<file path="src/rtl/lcd_spi_pkg.sv">
// Shared opcodes, decoder state encoding and reset defaults for the LCD SPI receiver.
package lcd_spi_pkg;

    localparam logic [7:0] CMD_SWRESET = 8'h01;
    localparam logic [7:0] CMD_SLPIN   = 8'h10;
    localparam logic [7:0] CMD_SLPOUT  = 8'h11;
    localparam logic [7:0] CMD_DISPOFF = 8'h28;
    localparam logic [7:0] CMD_DISPON  = 8'h29;
    localparam logic [7:0] CMD_CASET   = 8'h2A;
    localparam logic [7:0] CMD_PASET   = 8'h2B;
    localparam logic [7:0] CMD_RAMWR   = 8'h2C;
    localparam logic [7:0] CMD_COLMOD  = 8'h3A;
    localparam logic [7:0] CMD_RAMWRC  = 8'h3C;

    localparam logic [7:0] COLMOD_RST  = 8'h66;

    typedef enum logic [2:0] {
        S_IDLE,
        S_CASET,
        S_PASET,
        S_COLMOD,
        S_RAMWR_HI,
        S_RAMWR_LO,
        S_SKIP
    } dec_state_e;

endpackage

</file>
<file path="src/rtl/lcd_spi_byte_rx.sv">
// Oversampling SPI mode-0 byte deserialiser: synchronisers, sck edge detect,
// MSB-first shifter and partial-byte error on cs release.
module lcd_spi_byte_rx #(
    parameter int SYNC_STAGES = 2
) (
    input  logic       clk_i,
    input  logic       rst_ni,
    input  logic       cs_i,
    input  logic       dcrs_i,
    input  logic       sdi_i,
    input  logic       sck_i,
    output logic       byte_valid_o,
    output logic [7:0] byte_o,
    output logic       byte_dc_o,
    output logic       err_o
);

    // Packed as {cs, dcrs, sdi, sck}; cs idles high, sck idles low.
    localparam logic [3:0] SYNC_RST = 4'b1000;

    logic [3:0] sync_q [SYNC_STAGES];
    logic       sck_prev_q;
    logic [2:0] cnt_q;
    logic [6:0] shift_q;
    logic [7:0] byte_q;
    logic       dc_q;
    logic       valid_q;
    logic       err_q;

    logic cs_s, dcrs_s, sdi_s, sck_s, sck_rise;

    assign {cs_s, dcrs_s, sdi_s, sck_s} = sync_q[SYNC_STAGES-1];
    assign sck_rise = sck_s & ~sck_prev_q;

    always_ff @(posedge clk_i or negedge rst_ni) begin
        if (!rst_ni) begin
            // NOTE: the synchroniser array is plain flops, not RAM, so every stage takes the async reset.
            for (int i = 0; i < SYNC_STAGES; i++) sync_q[i] <= SYNC_RST;
            sck_prev_q <= 1'b0;
            cnt_q      <= '0;
            shift_q    <= '0;
            byte_q     <= '0;
            dc_q       <= 1'b0;
            valid_q    <= 1'b0;
            err_q      <= 1'b0;
        end else begin
            // NOTE: non-blocking everywhere, so each read below sees the value from before this edge.
            sync_q[0] <= {cs_i, dcrs_i, sdi_i, sck_i};
            for (int i = 1; i < SYNC_STAGES; i++) sync_q[i] <= sync_q[i-1];
            sck_prev_q <= sck_s;
            valid_q    <= 1'b0;
            err_q      <= 1'b0;
            if (cs_s) begin
                cnt_q <= '0;
                if (cnt_q != 3'd0) err_q <= 1'b1;
            end else if (sck_rise) begin
                shift_q <= {shift_q[5:0], sdi_s};
                cnt_q   <= cnt_q + 3'd1;
                if (cnt_q == 3'd7) begin
                    byte_q  <= {shift_q, sdi_s};
                    dc_q    <= dcrs_s;
                    valid_q <= 1'b1;
                end
            end
        end
    end

    assign byte_valid_o = valid_q;
    assign byte_o       = byte_q;
    assign byte_dc_o    = dc_q;
    assign err_o        = err_q;

endmodule

</file>
<file path="src/rtl/lcd_spi_receiver.sv">
// ILI9341-subset display emulator: decodes received command/parameter bytes
// into window, status and addressed RGB565 pixel writes.
module lcd_spi_receiver
    import lcd_spi_pkg::*;
#(
    parameter int WIDTH       = 240,
    parameter int HEIGHT      = 320,
    parameter int SYNC_STAGES = 2
) (
    input  logic                      i_clk_100MHz,
    input  logic                      i_rst_n,
    input  logic                      i_cs,
    input  logic                      i_dcrs,
    input  logic                      i_sdi,
    input  logic                      i_sck,
    output logic                      o_byte_valid,
    output logic [7:0]                o_byte,
    output logic                      o_byte_dc,
    output logic                      o_pix_valid,
    output logic [15:0]               o_pix_data,
    output logic [$clog2(WIDTH)-1:0]  o_pix_x,
    output logic [$clog2(HEIGHT)-1:0] o_pix_y,
    output logic                      o_display_on,
    output logic                      o_sleep,
    output logic [7:0]                o_colmod,
    output logic                      o_err
);

    localparam int XW = $clog2(WIDTH);
    localparam int YW = $clog2(HEIGHT);

    typedef struct packed {
        dec_state_e       state;
        logic [1:0]       pcnt;
        logic [23:0]      pbuf;
        logic [7:0]       hi;
        logic [XW-1:0]    sc, ec, x;
        logic [YW-1:0]    sp, ep, y;
        logic             display_on;
        logic             sleep;
        logic [7:0]       colmod;
        logic             pix_valid;
        logic [15:0]      pix_data;
        logic [XW-1:0]    pix_x;
        logic [YW-1:0]    pix_y;
        logic             err;
    } dec_t;

    // Shared by the async reset and the 0x01 software reset.
    function automatic dec_t dec_reset();
        dec_t r;
        r        = '0;
        r.state  = S_IDLE;
        r.ec     = XW'(WIDTH - 1);
        r.ep     = YW'(HEIGHT - 1);
        r.sleep  = 1'b1;
        r.colmod = COLMOD_RST;
        return r;
    endfunction

    logic       rx_valid, rx_dc, rx_err;
    logic [7:0] rx_byte;

    lcd_spi_byte_rx #(.SYNC_STAGES(SYNC_STAGES)) u_byte_rx (
        .clk_i        (i_clk_100MHz),
        .rst_ni       (i_rst_n),
        .cs_i         (i_cs),
        .dcrs_i       (i_dcrs),
        .sdi_i        (i_sdi),
        .sck_i        (i_sck),
        .byte_valid_o (rx_valid),
        .byte_o       (rx_byte),
        .byte_dc_o    (rx_dc),
        .err_o        (rx_err)
    );

    dec_t        dec_q;
    logic [15:0] win_start, win_end, win_lim;
    logic        win_bad;

    always_comb begin
        // NOTE: every output gets a value before any condition, so no latch can be inferred.
        win_start = dec_q.pbuf[23:8];
        win_end   = {dec_q.pbuf[7:0], rx_byte};
        win_lim   = (dec_q.state == S_CASET) ? 16'(WIDTH) : 16'(HEIGHT);
        win_bad   = (win_start > win_end) || (win_end >= win_lim);
    end

    always_ff @(posedge i_clk_100MHz or negedge i_rst_n) begin
        if (!i_rst_n) begin
            dec_q <= dec_reset();
        end else begin
            dec_q.pix_valid <= 1'b0;
            dec_q.err       <= 1'b0;
            if (rx_valid && !rx_dc) begin
                dec_q.pcnt <= '0;
                case (rx_byte)
                    CMD_CASET:   dec_q.state <= S_CASET;
                    CMD_PASET:   dec_q.state <= S_PASET;
                    CMD_COLMOD:  dec_q.state <= S_COLMOD;
                    CMD_RAMWR: begin
                        dec_q.x     <= dec_q.sc;
                        dec_q.y     <= dec_q.sp;
                        dec_q.state <= S_RAMWR_HI;
                    end
                    CMD_RAMWRC:  dec_q.state <= S_RAMWR_HI;
                    CMD_DISPOFF: begin dec_q.display_on <= 1'b0; dec_q.state <= S_IDLE; end
                    CMD_DISPON:  begin dec_q.display_on <= 1'b1; dec_q.state <= S_IDLE; end
                    CMD_SLPIN:   begin dec_q.sleep      <= 1'b1; dec_q.state <= S_IDLE; end
                    CMD_SLPOUT:  begin dec_q.sleep      <= 1'b0; dec_q.state <= S_IDLE; end
                    CMD_SWRESET: dec_q <= dec_reset();
                    default:     dec_q.state <= S_SKIP;
                endcase
            end else if (rx_valid) begin
                case (dec_q.state)
                    S_CASET, S_PASET: begin
                        if (dec_q.pcnt == 2'd3) begin
                            dec_q.state <= S_IDLE;
                            if (win_bad) begin
                                dec_q.err <= 1'b1;
                            end else if (dec_q.state == S_CASET) begin
                                dec_q.sc <= win_start[XW-1:0];
                                dec_q.ec <= win_end[XW-1:0];
                            end else begin
                                dec_q.sp <= win_start[YW-1:0];
                                dec_q.ep <= win_end[YW-1:0];
                            end
                        end else begin
                            dec_q.pbuf <= {dec_q.pbuf[15:0], rx_byte};
                            dec_q.pcnt <= dec_q.pcnt + 2'd1;
                        end
                    end
                    S_COLMOD: begin
                        if (dec_q.pcnt == 2'd0) begin
                            dec_q.colmod <= rx_byte;
                            dec_q.pcnt   <= 2'd1;
                        end
                    end
                    S_RAMWR_HI: begin
                        dec_q.hi    <= rx_byte;
                        dec_q.state <= S_RAMWR_LO;
                    end
                    S_RAMWR_LO: begin
                        dec_q.pix_valid <= 1'b1;
                        dec_q.pix_data  <= {dec_q.hi, rx_byte};
                        dec_q.pix_x     <= dec_q.x;
                        dec_q.pix_y     <= dec_q.y;
                        dec_q.state     <= S_RAMWR_HI;
                        // Row-major scan with wrap back to the window origin.
                        if (dec_q.x == dec_q.ec) begin
                            dec_q.x <= dec_q.sc;
                            dec_q.y <= (dec_q.y == dec_q.ep) ? dec_q.sp : dec_q.y + YW'(1);
                        end else begin
                            dec_q.x <= dec_q.x + XW'(1);
                        end
                    end
                    default: ;
                endcase
            end
        end
    end

    assign o_byte_valid = rx_valid;
    assign o_byte       = rx_byte;
    assign o_byte_dc    = rx_dc;
    assign o_pix_valid  = dec_q.pix_valid;
    assign o_pix_data   = dec_q.pix_data;
    assign o_pix_x      = dec_q.pix_x;
    assign o_pix_y      = dec_q.pix_y;
    assign o_display_on = dec_q.display_on;
    assign o_sleep      = dec_q.sleep;
    assign o_colmod     = dec_q.colmod;
    assign o_err        = rx_err | dec_q.err;

endmodule

</file>
<file path="config.mk">
export PLATFORM = ihp-sg13g2
export DESIGN_NAME = lcd_spi_receiver
export DESIGN_NICKNAME = d
export VERILOG_FILES = /design/src/rtl/lcd_spi_pkg.sv /design/src/rtl/lcd_spi_byte_rx.sv /design/src/rtl/lcd_spi_receiver.sv
export SDC_FILE = /design/constraint.sdc
export NUM_CORES = 1
export LEC_CHECK = 0
export ABC_AREA = 1
export BUFFER_PORTS_ARGS = -buffer_cell sg13g2_buf_4
export CAP_MARGIN = 20
export CORE_ASPECT_RATIO = 1.4
export CORE_UTILIZATION = 61
export CTS_BUF_LIST = sg13g2_buf_4 sg13g2_buf_8
export CTS_CLUSTER_SIZE = 6
export DETAILED_ROUTE_END_ITERATION = 16
export PLACE_DENSITY = 0.84
export SLEW_MARGIN = 30
export SYNTH_ARGS = -nofsm -noshare
export SYNTH_HDL_FRONTEND = slang
export SYNTH_SLANG_ARGS = --single-unit
</file>
<file path="constraint.sdc">
create_clock -name i_clk_100MHz -period 1.6 [get_ports i_clk_100MHz]
set_input_delay 0.08 -clock i_clk_100MHz [delete_from_list [all_inputs] [get_ports i_clk_100MHz]]
set_output_delay 0.08 -clock i_clk_100MHz [all_outputs]
set_load 0.02 [all_outputs]
</file>
==> impl_metrics.ini, run 1 <==
[synth]
postSynthCellCount = 923
yosys_warnings = 1
synth.mux.area_fraction = 0.0124
synth-seq-area-share = 0.548
yosys.area_share.xor_xnor = 0.0169
netlist-cell-type-count = 33
synth_comb_area_leader = simple AND/OR/NAND/NOR gates
synth_area_sq_um = 14600
avgSynthCellArea_sq_um = 15.8
fraction_of_the_mapped_netlist_area_in_compound_gates = 0.106
synth_ff_type = dfrbpq_1
synth_seq_cells = 163
post_synth_and_or_nand_nor_area_fraction = 0.218
synth_fp_nets = 929

[setup_path]
critical_path_source = u_byte_rx.byte_o[3]
r2r_setup_slack_ns = -0.01
critical_path_peak_fanout = 6
timing.reg2reg.worst_path_depth = 13
cp.arrival_ns = 1.79
reg2reg_from = u_byte_rx.byte_o[3]
start_kind = flip-flop
setup.worst_path.end = dec_q[57]
worst-endpoint-required_ns = 1.78
critical_path.endpoint_type = flip-flop
timing.setup.critical_path_class = flip-flop to flip-flop
worstReg2RegEnd = dec_q[57]

[sta]
relative_slew_margins = 0.885
finalClockSkew_ns = 0.0123
setup_repair_after_global_routing_missed_its_margin = true
worst_slew_pin_slew_ns = 0.289
timing.setup.tns_ns = -0.0236
hold_viol = 0
achievable-frequency_mhz = 620
post-route-min-period_ns = 1.61
drv_slew = 0
min_period_over_period = 1.01
fanout_violations = 1
layout_setup_ws_ns = -0.0124
setup-violations-final = 2

[global_route]
groute.usage.overall = 0.106
antenna_violations_before_repair = 0
wire_length_of_the_first_global_routing_pass_mm = 43.9
grt_overflow_total = 0
via_count_of_the_first_global_routing_pass = 6579
grt_start_max_net_pins = 17

[run_status]
run_status = finished with violations
failed_checks = fanout limit, setup timing

[clocking]
tritoncts.num_buffers = 49
clock-root-buffer = buf_8
worstSkewPairLatency_ns = 0.30
tritoncts = built
max-clock-path-buffers = 3
path_clk_slew_ns = 0.03
clock_sink_count = 163
cts_htree_levels = 5

[final_layout]
syn2layout_area_growth_pct = 19.0
finalNetCount = 1107
mostFrequentLayoutCell = nand2_1
drive_gt1_frac = 0.200
most-common-layout-cells = nand2_1 (167), dfrbpq_1 (155), buf_1 (112)
antenna_cells_inserted = 0
finalNonFillerCells = 1102

[floorplanning]
std_cell_rows = 48
boundaryPins = 61
die_width_microns = 166
core_area_sq_um = 23600
die_outline_area_sq_um = 36100
dieHeight_microns = 218
tapcell.inserted = 0
initial_standard_cell_utilization_of_the_core = 0.618

[detailed_routing]
wire_per_inst_microns = 26.5
route.detailed.drc = 0
detail_route.first_pass.iterations = 5
route.final.wire_length_mm = 29.2
detailedRoute.firstIterationViolations = 600
vias = 7084
antenna_left = 0
drt-vias-per-instance = 6.43

[placed_design]
place.detailed.instances = 1016
post-dp-hpwl_mm = 20.8
dp_slack_ns = 0.00340
gp_congestion = 0.507
port_buffer_count = 60

[pwr]
total_leakage_power_nw = 528
vdd.ir_drop.worst_mv = 9.81
p_per_area_nw_per_um2 = 536

[hold_path]
hold_path_class = flip-flop to flip-flop

[run]
cap_viol_max_count = 0
## report_power, final
part / switching, mW / total [mW] / internal (mW)
Sequential: 0.0382 / 5.67 / 5.63
Combinational: 0.103 / 0.179 / 0.0758
Clock: 1.21 / 3.45 / 2.24
Total: 1.35 / 9.30 / 7.95
## area by class of cell
cell class,instances,area [sq um]
timing repair buffer,215,2370
fill,968,6250
inverter,99,573
multi-input combinational,573,5230
clock buffer,49,1160
clock inverter,3,16.3
sequential,163,8000
## sequential cells by signal, indices dropped and copies added, names as in the netlist, 3 cells and up
| register | cells |
|---|---|
| dec_q | 89 |
| o_colmod | 8 |
| o_pix_x | 8 |
| u_byte_rx.byte_o | 8 |
| u_byte_rx.sync_q | 4 |
| o_pix_y | 9 |
| o_pix_data | 16 |
| u_byte_rx.cnt_q | 3 |
| u_byte_rx.shift_q | 7 |
## metal layers
layer / GRT usage / up-vias / routed length [microns]
Metal1: - / 3487 / -
Metal2: 0.291 / 3192 / 15200
Metal3: 0.140 / 396 / 10800
Metal4: 0.0120 / 9 / 3190
Metal5: 0 / - / 57
## how the worst min path moves through the flow
| stage | from | cells past startpoint | endpoint |
|---|---|---|---|
| global placement | i_sdi | 1 | u_byte_rx.sync_q[5] |
| floorplan | i_sck | 0 | u_byte_rx.sync_q[4] |
| global route | i_rst_n | 2 | u_byte_rx.byte_o[1] |
| finish | u_byte_rx.sync_q[5] | 0 | u_byte_rx.sdi_s |
| detailed placement | i_dcrs | 1 | u_byte_rx.sync_q[6] |
| CTS | i_rst_n | 2 | u_byte_rx.byte_o[1] |
## per-stage QoR
step	cell area (sq um)	power (mW)	hold slack [ns]	utilization
floorplan	14600	5.78	0.112	-
global placement	15500	5.88	0.172	0.659
finish	17400	9.30	0.194	0.735
global route	17400	9.51	0.198	0.735
detailed placement	15500	5.88	0.172	0.659
CTS	16800	9.32	0.196	0.712
## synthesized netlist by cell type, drive strengths merged, types with 7 or more instances
master  instances  area, sq um
nor2b           7         63.5
nor3           18          163
nand2         210         1610
nor2           75          566
dfrbpq        163         7990
xor2            9          131
mux2           10          181
o21ai         110          998
nand4          43          468
nand3          16          145
a21oi          30          278
a22oi          16          174
buf            88          871
xnor2           8          116
inv            99          573
## cell families (layout without fill, tap and decap cells)
kind of cell / Yosys count / in the layout
simple gates: 383 / 383
xor+xnor: 17 / 17
compound gates: 163 / 163
flops: 163 / 163
buf+inv: 187 / 366
mux: 10 / 10
## worst max-delay path: stages, from the launching register on
cell	delay (ns)
dfrbpq_2	0.21
inv_4	0.05
nand4_1	0.15
nor4_2	0.20
nor2_2	0.08
nor2_2	0.09
inv_2	0.05
a21oi_2	0.13
buf_1	0.11
nand3_1	0.10
buf_8	0.12
buf_16	0.08
nand2_2	0.04
nand2_2	0.06
## timing repair
action / CTS / global route
pin swaps: 1 / 19
gates resized for setup: 5 / 62
setup buffers: 1 / 31
setup endpoints to repair: 16 / 73
hold buffers: 4 / 0
endpoints found under the hold margin: 4 / 0
Power figures use the tool's default switching activity.
==> inputs of run 2 (changes only) <==
--- a/config.mk
+++ b/config.mk
@@ -9,11 +9,11 @@
 export BUFFER_PORTS_ARGS = -buffer_cell sg13g2_buf_4
 export CAP_MARGIN = 20
 export CORE_ASPECT_RATIO = 1.4
-export CORE_UTILIZATION = 61
+export CORE_UTILIZATION = 55
 export CTS_BUF_LIST = sg13g2_buf_4 sg13g2_buf_8
 export CTS_CLUSTER_SIZE = 6
 export DETAILED_ROUTE_END_ITERATION = 16
-export PLACE_DENSITY = 0.84
+export PLACE_DENSITY = 0.76
 export SLEW_MARGIN = 30
 export SYNTH_ARGS = -nofsm -noshare
 export SYNTH_HDL_FRONTEND = slang
==> impl_metrics.ini, run 2 (synthesized netlist as in run 1, its figures left out) <==
[detailed_routing]
route.final.wire_length_mm = 28.3
detailedRoute.firstIterationViolations = 391
detail_route.first_pass.iterations = 4
vias = 6977
wire_per_inst_microns = 25.0
route.detailed.drc = 0
drt-vias-per-instance = 6.14
antenna_left = 0

[setup_path]
timing.reg2reg.worst_path_depth = 13
timing.setup.critical_path_class = flip-flop to flip-flop
worst-endpoint-required_ns = 1.76
setup.worst_path.end = dec_q[120]
critical_path_peak_fanout = 8
critical_path.endpoint_type = flip-flop
slowest_delay_ns = 0.20
start_kind = flip-flop
critical_path_source = u_byte_rx.byte_o[3]
slowest_stage = dfrbpq_2
cp.arrival_ns = 1.71
reg2reg_from = u_byte_rx.byte_o[3]
worstReg2RegEnd = dec_q[120]
r2r_setup_slack_ns = 0.05
worstPathCellList = inv_4, nand4_1, nor4_2, nor2_2, nor2_2, inv_2, a21oi_2, and2_2, buf_8, buf_16, buf_8, nand2_2, o21ai_1

[final_layout]
mostFrequentLayoutCell = nand2_1
registers.top_by_ff_count = dec_q
finalNetCount = 1141
most-common-layout-cells = nand2_1 (182), dfrbpq_1 (156), buf_1 (139)
largest_reg_flops = 89
finalNonFillerCells = 1136
antenna_cells_inserted = 0
stdcell_area_sq_um = 17700
fillCellCount = 1223
syn2layout_area_growth_pct = 21.2
ff_latch_area_sq_um = 8000
fin_util = 0.681
drive_gt1_frac = 0.193
multi_input_area_sq_um = 5220

[hold_path]
hold_path_class = input pin to asynchronous set/reset pin

[floorplanning]
initial_standard_cell_utilization_of_the_core = 0.562
std_cell_rows = 50
boundaryPins = 61
tapcell.inserted = 0
die_width_microns = 173
die_outline_area_sq_um = 39300
core_area_sq_um = 25900
dieHeight_microns = 228

[clocking]
path_clk_slew_ns = 0.03
cts_htree_levels = 5
tritoncts.num_buffers = 49
clock-root-buffer = buf_8
tritoncts = built
max-clock-path-buffers = 3
worstSkewPairLatency_ns = 0.30
clock_sink_count = 163

[global_route]
grt_overflow_total = 0
wire_length_of_the_first_global_routing_pass_mm = 43.8
grt_start_max_net_pins = 17
antenna_violations_before_repair = 0
via_count_of_the_first_global_routing_pass = 6609
groute.usage.overall = 0.0964

[pwr]
p_per_area_nw_per_um2 = 527
vdd.ir_drop.worst_mv = 10.6
total_leakage_power_nw = 644

[sta]
post-route-min-period_ns = 1.55
setup-violations-final = 0
achievable-frequency_mhz = 644
hold_viol = 0
setup_repair_after_global_routing_missed_its_margin = true
timing.setup.tns_ns = 0
layout_setup_ws_ns = 0.0479
drv_slew = 0
fanout_violations = 1
relative_slew_margins = 0.887
min_period_over_period = 0.970
finalClockSkew_ns = 0.00952
worst_slew_pin_slew_ns = 0.283

[placed_design]
port_buffer_count = 60
place.detailed.instances = 1049
dp_slack_ns = -0.104
postPlaceCellArea_sq_um = 15900
gp_congestion = 0.488
post-dp-hpwl_mm = 21.0

[run]
cap_viol_max_count = 0

[run_status]
run_status = finished with violations
failed_checks = fanout limit
[run 2: cell count changes in the layout (fill, tap and decap cells not counted), moves of 3 or more]
| cell | previous run | this run |
|---|---|---|
| nand2_1 | 167 | 182 |
| buf_1 | 112 | 139 |
| buf_4 | 64 | 71 |
| buf_8 | 61 | 65 |
| buf_2 | 21 | 18 |
| a21oi_2 | 1 | 4 |
| nand2_2 | 43 | 28 |
| a21oi_1 | 29 | 26 |
[run 2: how the worst min path moves through the flow]
stage,start,end,slack (ns),depth (start not counted)
after floorplan,i_sck,u_byte_rx.sync_q[4],0.11,0
after global placement,i_dcrs,u_byte_rx.sync_q[6],0.17,1
after detailed placement,i_dcrs,u_byte_rx.sync_q[6],0.17,1
after CTS,i_rst_n,dec_q[119],0.13,2
after global routing,i_rst_n,dec_q[119],0.13,2
final,i_rst_n,dec_q[111],0.12,2
[run 2: cell type report]
cell class,instances,share of cell area
sequential,163,0.453
clock inverter,3,0.000924
inverter,99,0.0331
clock buffer,49,0.0654
multi-input combinational,573,0.296
timing repair buffer,249,0.152
[run 2: power by group]
part | internal (mW) | switching, mW
clock network | 2.24 | 1.21
logic | 0.0775 | 0.0978
registers | 5.63 | 0.0407
total | 7.96 | 1.35
[run 2: worst max-delay path, delay by kind of cell (launching register included)]
kind | cells | cell delay, ns
AOI/OAI and AO/OA | 2 | 0.17
buffers and inverters | 5 | 0.29
DFF | 1 | 0.20
and+or+nand+nor | 6 | 0.74
[run 2: metal layers]
layer   vias up  GRT usage  wire length [microns]
Metal5        -          0                     42
Metal4        7   0.000451                   1920
Metal3      297      0.134                  10900
Metal2     3115      0.263                  15500
Metal1     3558          -                      -
[run 2: timing repair]
action	in CTS	in global routing
setup buffers	3	28
endpoints found under the hold margin	4	0
resized for setup	9	44
gates cloned	0	0
pin swaps	3	15
setup endpoints to repair	19	79
hold buffers	4	0
[run 2: through the flow]
stage	hold slack [ns]	total power, mW
detailed placement	0.173	5.89
finish	0.123	9.30
CTS	0.126	9.32
floorplan	0.112	5.78
global placement	0.172	5.88
global route	0.135	9.52
